==> src/rtl/rom_arb_pkg.sv <==
// Shared constants for the ROM arbiter: FSM encodings, default header magic,
// port identifiers and a helper that picks one byte of the header magic.
package rom_arb_pkg;

    localparam logic [2:0] S_CHK_ADDR = 3'd0;
    localparam logic [2:0] S_CHK_DATA = 3'd1;
    localparam logic [2:0] S_IDLE     = 3'd2;
    localparam logic [2:0] S_ADDR     = 3'd3;
    localparam logic [2:0] S_DATA     = 3'd4;
    localparam logic [2:0] S_DONE     = 3'd5;

    localparam logic [31:0] DEFAULT_MAGIC = 32'h4153524D;

    localparam logic PORT_A = 1'b0;
    localparam logic PORT_B = 1'b1;

    // Byte 0 of the image is the most significant byte of the magic word.
    function automatic logic [7:0] magic_byte(input logic [31:0] magic, input logic [1:0] idx);
        logic [7:0] b;
        case (idx)
            2'd0:    b = magic[31:24];
            2'd1:    b = magic[23:16];
            2'd2:    b = magic[15:8];
            default: b = magic[7:0];
        endcase
        return b;
    endfunction

endpackage

==> src/rtl/rom_arbiter_if.sv <==
// Requester-side bundle of the ROM arbiter: two req/ack read ports.
interface rom_arbiter_if #(
    parameter int ADDR_WIDTH = 7,
    parameter int DATA_WIDTH = 8
);
    logic                  req_a;
    logic [ADDR_WIDTH-1:0] addr_a;
    logic                  ack_a;
    logic [DATA_WIDTH-1:0] data_a;
    logic                  req_b;
    logic [ADDR_WIDTH-1:0] addr_b;
    logic                  ack_b;
    logic [DATA_WIDTH-1:0] data_b;

    modport master (
        output req_a, addr_a, req_b, addr_b,
        input  ack_a, data_a, ack_b, data_b
    );

    modport slave (
        input  req_a, addr_a, req_b, addr_b,
        output ack_a, data_a, ack_b, data_b
    );
endinterface

==> src/rtl/rom_rr_pick.sv <==
// Combinational two-way round-robin picker; any grant points the pointer
// at the port that was not granted.
module rom_rr_pick
    import rom_arb_pkg::*;
(
    input  logic req_a,
    input  logic req_b,
    input  logic pointer,
    output logic grant_valid,
    output logic grant_sel,
    output logic next_pointer
);

    always_comb begin
        grant_valid  = req_a | req_b;
        grant_sel    = PORT_A;
        next_pointer = pointer;
        if (req_a && req_b)
            grant_sel = pointer;
        else if (req_b)
            grant_sel = PORT_B;
        if (grant_valid)
            next_pointer = ~grant_sel;
    end

endmodule

==> src/rtl/rom_arbiter.sv <==
// Shares one synchronous-read ROM between two requesters after checking the
// image header; one registered data word per req/ack transaction.
module rom_arbiter
    import rom_arb_pkg::*;
#(
    parameter int          ADDR_WIDTH  = 7,
    parameter int          DATA_WIDTH  = 8,
    parameter logic [31:0] MAGIC       = DEFAULT_MAGIC,
    parameter bit          CHECK_MAGIC = 1'b1
) (
    input  logic                  clk,
    input  logic                  reset,
    rom_arbiter_if.slave          bus,
    output logic [ADDR_WIDTH-1:0] rom_addr,
    output logic                  rom_enable_out,
    input  logic [DATA_WIDTH-1:0] rom_data,
    output logic                  boot_done,
    output logic                  rom_ok
);

    localparam logic [2:0] RESET_STATE = CHECK_MAGIC ? S_CHK_ADDR : S_IDLE;
    localparam logic       RESET_BOOT  = CHECK_MAGIC ? 1'b0 : 1'b1;

    logic [2:0]            state;
    logic [1:0]            cnt;
    logic                  match;
    logic                  pointer;
    logic                  sel;
    logic [ADDR_WIDTH-1:0] addr_lat;
    logic [DATA_WIDTH-1:0] data_a_q;
    logic [DATA_WIDTH-1:0] data_b_q;
    logic                  byte_ok;
    logic                  grant_valid;
    logic                  grant_sel;
    logic                  next_pointer;

    rom_rr_pick u_pick (
        .req_a        (bus.req_a),
        .req_b        (bus.req_b),
        .pointer      (pointer),
        .grant_valid  (grant_valid),
        .grant_sel    (grant_sel),
        .next_pointer (next_pointer)
    );

    assign byte_ok = (rom_data == DATA_WIDTH'(magic_byte(MAGIC, cnt)));

    // The address latch doubles as the ROM address register, so rom_addr
    // keeps its last value in every state that does not reload it.
    assign rom_addr       = addr_lat;
    assign rom_enable_out = (state == S_CHK_DATA) || ((state == S_DATA) && rom_ok);
    assign bus.ack_a      = (state == S_DONE) && (sel == PORT_A);
    assign bus.ack_b      = (state == S_DONE) && (sel == PORT_B);
    assign bus.data_a     = data_a_q;
    assign bus.data_b     = data_b_q;

    always_ff @(posedge clk or negedge reset) begin
        if (!reset) begin
            state     <= RESET_STATE;
            cnt       <= '0;
            match     <= 1'b1;
            pointer   <= PORT_A;
            sel       <= PORT_A;
            addr_lat  <= '0;
            data_a_q  <= '0;
            data_b_q  <= '0;
            boot_done <= RESET_BOOT;
            rom_ok    <= RESET_BOOT;
        end else begin
            case (state)
                S_CHK_ADDR: state <= S_CHK_DATA;
                S_CHK_DATA: begin
                    if (!byte_ok)
                        match <= 1'b0;
                    if (cnt == 2'd3) begin
                        boot_done <= 1'b1;
                        rom_ok    <= match && byte_ok;
                        state     <= S_IDLE;
                    end else begin
                        cnt      <= cnt + 2'd1;
                        addr_lat <= ADDR_WIDTH'(cnt + 2'd1);
                        state    <= S_CHK_ADDR;
                    end
                end
                S_IDLE: begin
                    if (grant_valid) begin
                        sel      <= grant_sel;
                        pointer  <= next_pointer;
                        addr_lat <= (grant_sel == PORT_B) ? bus.addr_b : bus.addr_a;
                        state    <= S_ADDR;
                    end
                end
                S_ADDR: state <= S_DATA;
                S_DATA: begin
                    if (sel == PORT_A)
                        data_a_q <= rom_ok ? rom_data : '0;
                    else
                        data_b_q <= rom_ok ? rom_data : '0;
                    state <= S_DONE;
                end
                S_DONE:  state <= S_IDLE;
                default: state <= S_IDLE;
            endcase
        end
    end

endmodule

==> src/flat_wrapper.sv <==
// flat-port wrapper written by rule: the top's interface ports become plain ports
module rom_arbiter_flat import rom_arb_pkg::*;
#(
    parameter int          ADDR_WIDTH  = 7,
    parameter int          DATA_WIDTH  = 8,
    parameter logic [31:0] MAGIC       = DEFAULT_MAGIC,
    parameter bit          CHECK_MAGIC = 1'b1
)
  (clk, reset, rom_addr, rom_enable_out, rom_data, boot_done, rom_ok, bus_req_a, bus_addr_a, bus_req_b, bus_addr_b, bus_ack_a, bus_data_a, bus_ack_b, bus_data_b);
  rom_arbiter_if #(.ADDR_WIDTH(ADDR_WIDTH), .DATA_WIDTH(DATA_WIDTH)) bus_i ();
  input  logic clk;
  input  logic reset;
  output logic [ADDR_WIDTH-1:0] rom_addr;
  output logic rom_enable_out;
  input  logic [DATA_WIDTH-1:0] rom_data;
  output logic boot_done;
  output logic rom_ok;
  input wire logic [$bits(bus_i.req_a)-1:0] bus_req_a;
  input wire logic [$bits(bus_i.addr_a)-1:0] bus_addr_a;
  input wire logic [$bits(bus_i.req_b)-1:0] bus_req_b;
  input wire logic [$bits(bus_i.addr_b)-1:0] bus_addr_b;
  output wire logic [$bits(bus_i.ack_a)-1:0] bus_ack_a;
  output wire logic [$bits(bus_i.data_a)-1:0] bus_data_a;
  output wire logic [$bits(bus_i.ack_b)-1:0] bus_ack_b;
  output wire logic [$bits(bus_i.data_b)-1:0] bus_data_b;
  assign bus_i.req_a = bus_req_a;
  assign bus_i.addr_a = bus_addr_a;
  assign bus_i.req_b = bus_req_b;
  assign bus_i.addr_b = bus_addr_b;
  assign bus_ack_a = bus_i.ack_a;
  assign bus_data_a = bus_i.data_a;
  assign bus_ack_b = bus_i.ack_b;
  assign bus_data_b = bus_i.data_b;
  rom_arbiter #(.ADDR_WIDTH(ADDR_WIDTH), .DATA_WIDTH(DATA_WIDTH), .MAGIC(MAGIC), .CHECK_MAGIC(CHECK_MAGIC)) u_core (.clk(clk), .reset(reset), .bus(bus_i), .rom_addr(rom_addr), .rom_enable_out(rom_enable_out), .rom_data(rom_data), .boot_done(boot_done), .rom_ok(rom_ok));
endmodule
==> config.mk <==
export PLATFORM = asap7
export DESIGN_NAME = rom_arbiter_flat
export DESIGN_NICKNAME = d
export VERILOG_FILES = /design/src/rtl/rom_arb_pkg.sv /design/src/rtl/rom_arbiter_if.sv /design/src/rtl/rom_rr_pick.sv /design/src/rtl/rom_arbiter.sv /design/src/flat_wrapper.sv
export SDC_FILE = /design/constraint.sdc
export NUM_CORES = 1
export LEC_CHECK = 0
export BUFFER_PORTS_ARGS = -buffer_cell BUFx2_ASAP7_75t_R
export CORE_ASPECT_RATIO = 1.4
export CORE_MARGIN = 1.2
export CORE_UTILIZATION = 45
export CORNER = WC
export CTS_CLUSTER_DIAMETER = 25
export DETAILED_ROUTE_END_ITERATION = 8
export GPL_ROUTABILITY_DRIVEN = 1
export PLACE_DENSITY = 0.7
export SYNTH_ARGS = -nofsm -noshare
export SYNTH_HDL_FRONTEND = slang
export SYNTH_SLANG_ARGS = --single-unit
==> constraint.sdc <==
# times in ps, capacitances in fF
create_clock -name clk -period 430 [get_ports clk]
set_input_delay 64.5 -clock clk [delete_from_list [all_inputs] [get_ports clk]]
set_output_delay 64.5 -clock clk [all_outputs]
set_load 1 [all_outputs]
# Word-level counts from Yosys, hierarchy flattened
# Index checks and enable logic that the tools add are counted.
# totals
ff_bits	33
wordCells	55
in_bits	26
out_inout_bits	28
# op_classes
reduce_logical	16
eq_ne	11
muxes	11
bitwise_logic	5
addsub	2
# op_table
operator	n
7-bit two-way mux	3
3-bit one-hot mux with 5 select lines	1
5-bit one-hot mux with 3 select lines	1
7-bit one-hot mux with 2 select lines	1
2-bit AND reduction	6
8-bit by 7-bit equality test with 1-bit output	1
8-bit two-way mux	1
3-bit by 2-bit equality test with 1-bit output (second input constant)	2
3-bit equality test (second input constant)	2
1-bit logical AND	5
2-bit equality test (second input constant)	2
1-bit NOT	4
2-bit by 1-bit adder with 3-bit output (second input constant)	1
3-bit by 1-bit equality test with 1-bit output (second input constant)	1
3-bit zero test	1
3-bit two-way mux	1
3-bit AND reduction	1
2-bit by 1-bit adder with 2-bit output (second input constant)	1
2-bit by 1-bit equality test with 1-bit output (second input constant)	1
2-bit zero test	1
1-bit two-way mux	2
2-bit two-way mux	1
2-bit by 1-bit inequality test with 1-bit output (second input constant)	1
2-bit inequality test (second input constant)	1
3 further kinds	3

# Depth between registers and ports, before layout
# logic_depth
word_depth	5
ltp_mapped	7
depth_no_buf	4

# Cells and area by module
# A second synthesis with hierarchy kept.
# hier_totals
cells_unflattened	206
hier_area_um2	26.958
# modules_own_cells
module	instances	seq_area_each_um2	area_per_inst_um2	cells_per_inst
rom_arbiter	1	12.510	26.404	201
rom_rr_pick	1	0.000	0.554	5

# Worst setup path after synthesis
# Ideal clock, no wire load.
# synth_path
path_kind	flip-flop to flip-flop
startpoint	register u_core.state[2]
endpoint	register u_core.data_b_q[0] (netlist: u_core.bus.data_b[0])
arrival_time_ps	316.0
slack_ps	79.9
path_stages_with_launch	7
t_required_ps	395.9
path_cell_list	DFFASRHQNx1 BUFx2 OR3x1 BUFx3 BUFx3 NAND2x1 OA21x2
# synth_via
elab_chain_len	2
# synth_rtl
element	line	text
from (decl)	rom_arbiter.sv:24	logic [2:0] state;
from (signal assigned)	rom_arbiter.sv:59	state <= RESET_STATE;
from (signal assigned)	rom_arbiter.sv:71	S_CHK_ADDR: state <= S_CHK_DATA;
from (signal assigned)	rom_arbiter.sv:78	state <= S_IDLE;
3-bit equality test	rom_arbiter.sv:70	case (state)
2-bit AND reduction (no source line)	-	
to (signal assigned)	rom_arbiter.sv:98	data_b_q <= rom_ok ? rom_data : '0;
to (decl)	rom_arbiter.sv:31	logic [DATA_WIDTH-1:0] data_b_q;
# Every way passes these cells.
# A chain may end at the register's enable or synchronous reset.

# Worst setup path in the final report
# layout_path
startpoint	register u_core.state[2]
endpoint	output port bus_ack_b
# layout_via
elab_chain_len	2
# layout_rtl
element	line	text
3-bit equality test	rom_arbiter.sv:53	assign bus.ack_b = (state == S_DONE) && (sel == PORT_B);
1-bit logical AND	rom_arbiter.sv:53	
to (decl)	flat_wrapper.sv:24	output wire logic [$bits(bus_i.ack_b)-1:0] bus_ack_b;
# Every way passes these cells.

==> flow_summary.ini <==
[sta]
fmax_mhz = 2460
hold_viol = 0
final.min_clock_period_ps = 406.4
fin_skew_ps = 7.796
slew_viol_final = 0
finalSetupTns_ps = 0
fin_ws_ps = 23.55
timing.final.crit_share_pct = 94.52
tightest_slew_ps = 223.9
rsz0062_at_grt = no
setup_viol = 0
relSlewSlack_pct = 30.04

[clock_tree]
cts_tree = done
clockBufferDepth = 2
cts-resized-gates = 0
cts-root-buf = BUFx2
clk_pin_slew_ps = 44
cts_buffers = 5
cts-htree-levels = 2
insertion_delay_ps = 75
cts_hold_buf = 0
clock_sinks = 33

[pwr]
combPwrFrac_pct = 48.0
power_switching_mw = 0.1013
power_density_nw_per_um2 = 7678
peakVddDrop_uv = 1728
p_int_mw = 0.1641
power.total_mw = 0.2658
p_leak_nw = 347.3
clock_power_share_pct = 13.7
swShare_pct = 38.13
seqPwrFrac_pct = 38.2

[logic_synthesis]
ys.flop_type = DFFASRHQNx1
synth_seq_cells = 33
syn-cell-area_um2 = 27.45
yosysSeqAreaShare_pct = 45.57
syn_inst = 201
yosysUniqueCellTypes = 30
ys_warn_count = 1
synth-async-reset-ratio_pct = 100.0
synth.avg_cell_area_um2 = 0.1366

[critical_path]
cp-start-kind = flop
worstReg2RegEnd = u_core.bus.data_b[1]$_DFFE_PN0P_
reg2reg_slack_ps = 52
critPathKind = flop to output port
r2r-start = u_core.state[0]$_DFFE_PN0P_
cp.arrival_ps = 342
path_max_fanout = 7
r2r_cells = 6
critPathRequiredTime_ps = 366
critPathCaptureType = output port

[routing]
route.m3.wl_um = 248
drc = 0
viasPerCell = 5.642
drt_first_pass_iters = 3
num_vias = 2003
postRouteAntennaNets = 0
wl_um = 503
wl_per_cell_um = 1.417
dr_wl_m4_um = 63
drt_iter0_markers = 40
wl_m2_um = 165
highest_layer = M5

[place]
place.gp.congestion = 0.5132
io_buffers = 53
hpwl_um = 405.5
place_ws_ps = 63.01

[status]
status = finished clean

[global_routing]
grt_use_total_pct = 6.158
grt_pass1_wl_um = 824
grt_pass1_vias = 1869
grt_max_degree = 34
overflow = 0

[floorplanning]
fp.dieW_um = 9.001
coreArea_um2 = 58.22
start_util_pct = 47.16
design.die.area_um2 = 104.8
die_h_um = 11.64
io_pins = 54
rows = 33

[cells_and_area]
drive_gt1_share_pct = 36.68
area_growth_pct = 26.08
antennaDiodeCount = 0
post-route-util_pct = 59.45
nNetsFinal = 314

[job]
cap_viol_max_count = 0

[hold_path]
hp-class = input port to asynchronous set/reset pin
[synth_stat cells (3+ instances only)]
library cell | number | area [µm²]
AND2x2 | 13 | 1.137
AND3x1 | 9 | 0.7873
AO21x1 | 11 | 0.9623
AO22x1 | 4 | 0.5249
AOI21x1 | 3 | 0.3499
BUFx2 | 5 | 0.3645
BUFx3 | 4 | 0.3499
DFFASRHQNx1 | 33 | 12.51
INVx1 | 31 | 1.356
NAND2x1 | 13 | 1.137
NOR2x1 | 10 | 0.8748
OA21x2 | 13 | 1.327
OAI21x1 | 12 | 1.400
OR2x2 | 3 | 0.2624
OR3x1 | 13 | 1.137
[metal layers]
metal,vias to the layer above,track usage [%]
M1,798,-
M2,1070,11.63
M3,114,12.23
M4,21,3.649
M5,0,2.822
M6,0,0
M7,-,0
[metrics by stage]
step,instance area (µm²),hold slack (ps),cells
global placement,33.80,82.08,344
CTS,34.53,24.54,354
global route,34.61,24.94,355
detailed placement,33.80,83.85,344
finish,34.61,23.08,355
floorplan,28.85,21.66,233
[repair_timing]
item	4_1_cts	5_1_grt
endpoints found under the hold margin	0	0
setup endpoints to repair	1	2
setup buffers	2	1
[registers in the layout, indices dropped and copies added (netlist names)]
| name | cells |
|---|---|
| u_core.bus.data_a | 8 |
| u_core.bus.data_b | 8 |
| u_core.rom_addr | 7 |
| u_core.state | 3 |
| u_core.cnt | 2 |
| u_core.boot_done | 1 |
| u_core.match | 1 |
| u_core.pointer | 1 |
| u_core.rom_ok | 1 |
| u_core.sel | 1 |
[power by group through the flow]
stage / clock (mW) / combinational [mW] / sequential (mW)
2_1_floorplan: 0 / 0.101 / 0.100
3_5_place_dp: 0 / 0.123 / 0.106
6_report: 0.0365 / 0.128 / 0.102
3_3_place_gp: 0 / 0.122 / 0.106
5_1_grt: 0.0401 / 0.136 / 0.103
4_1_cts: 0.0375 / 0.127 / 0.102
[layout by cell type (no fill, tap or decap), types with 2 or more instances in the layout]
| cell | count |
|---|---|
| OR3x1 | 13 |
| AO21x1 | 11 |
| INVx2 | 2 |
| OR2x2 | 3 |
| AND2x2 | 13 |
| OAI21x1 | 12 |
| AND4x1 | 2 |
| AO221x1 | 2 |
| BUFx2 | 66 |
| NAND2x1 | 13 |
| AND4x2 | 2 |
| BUFx3 | 3 |
| AOI21x1 | 3 |
| NOR2x1 | 10 |
| AND3x1 | 9 |
| INVx1 | 31 |
| TIEHIx1 | 33 |
| OA22x2 | 2 |
| AO32x1 | 2 |
| OA21x2 | 13 |
| AO22x1 | 4 |
| OR4x1 | 2 |
| DFFASRHQNx1 | 33 |
[cell type report]
type                       count  area [µm²]
tie                           33       1.443
inverter                      33       1.473
sequential                    33       12.51
fill                         355       23.61
multi-input combinational    121       12.19
clock buffer                   8      0.5832
tap                           66       1.925
timing repair buffer          61       4.491
[critical path: stages (launching register included)]
cell and delay, ps:
DFFASRHQNx1 109, BUFx2 53, OR4x1 60, INVx1 17
BUFx2 29
[cell families after synthesis]
group / synth area share [%]
AOI/OAI and AO/OA: 20.34
xor gates and xnor gates: 0.5842
buffers and inverters: 9.878
DFF: 45.57
other: 0.1593
and+or+nand+nor: 23.47
[how the worst max path moves through the flow]
stage	startpoint	to	slack, ps	cells after the start
global placement	u_core.state[0]$_DFFE_PN0P_	u_core.rom_addr[1]$_DFFE_PN0P_	64	4
global route	u_core.state[2]$_DFFE_PN0P_	bus_ack_a	7	4
finish	u_core.state[2]$_DFFE_PN0P_	bus_ack_b	24	4
detailed placement	u_core.state[0]$_DFFE_PN0P_	u_core.rom_addr[1]$_DFFE_PN0P_	63	4
floorplan	u_core.state[2]$_DFFE_PN0P_	u_core.bus.data_b[0]$_DFFE_PN0P_	80	6
CTS	u_core.state[2]$_DFFE_PN0P_	rom_enable_out	2	4
Power figures use the tool's default switching activity.
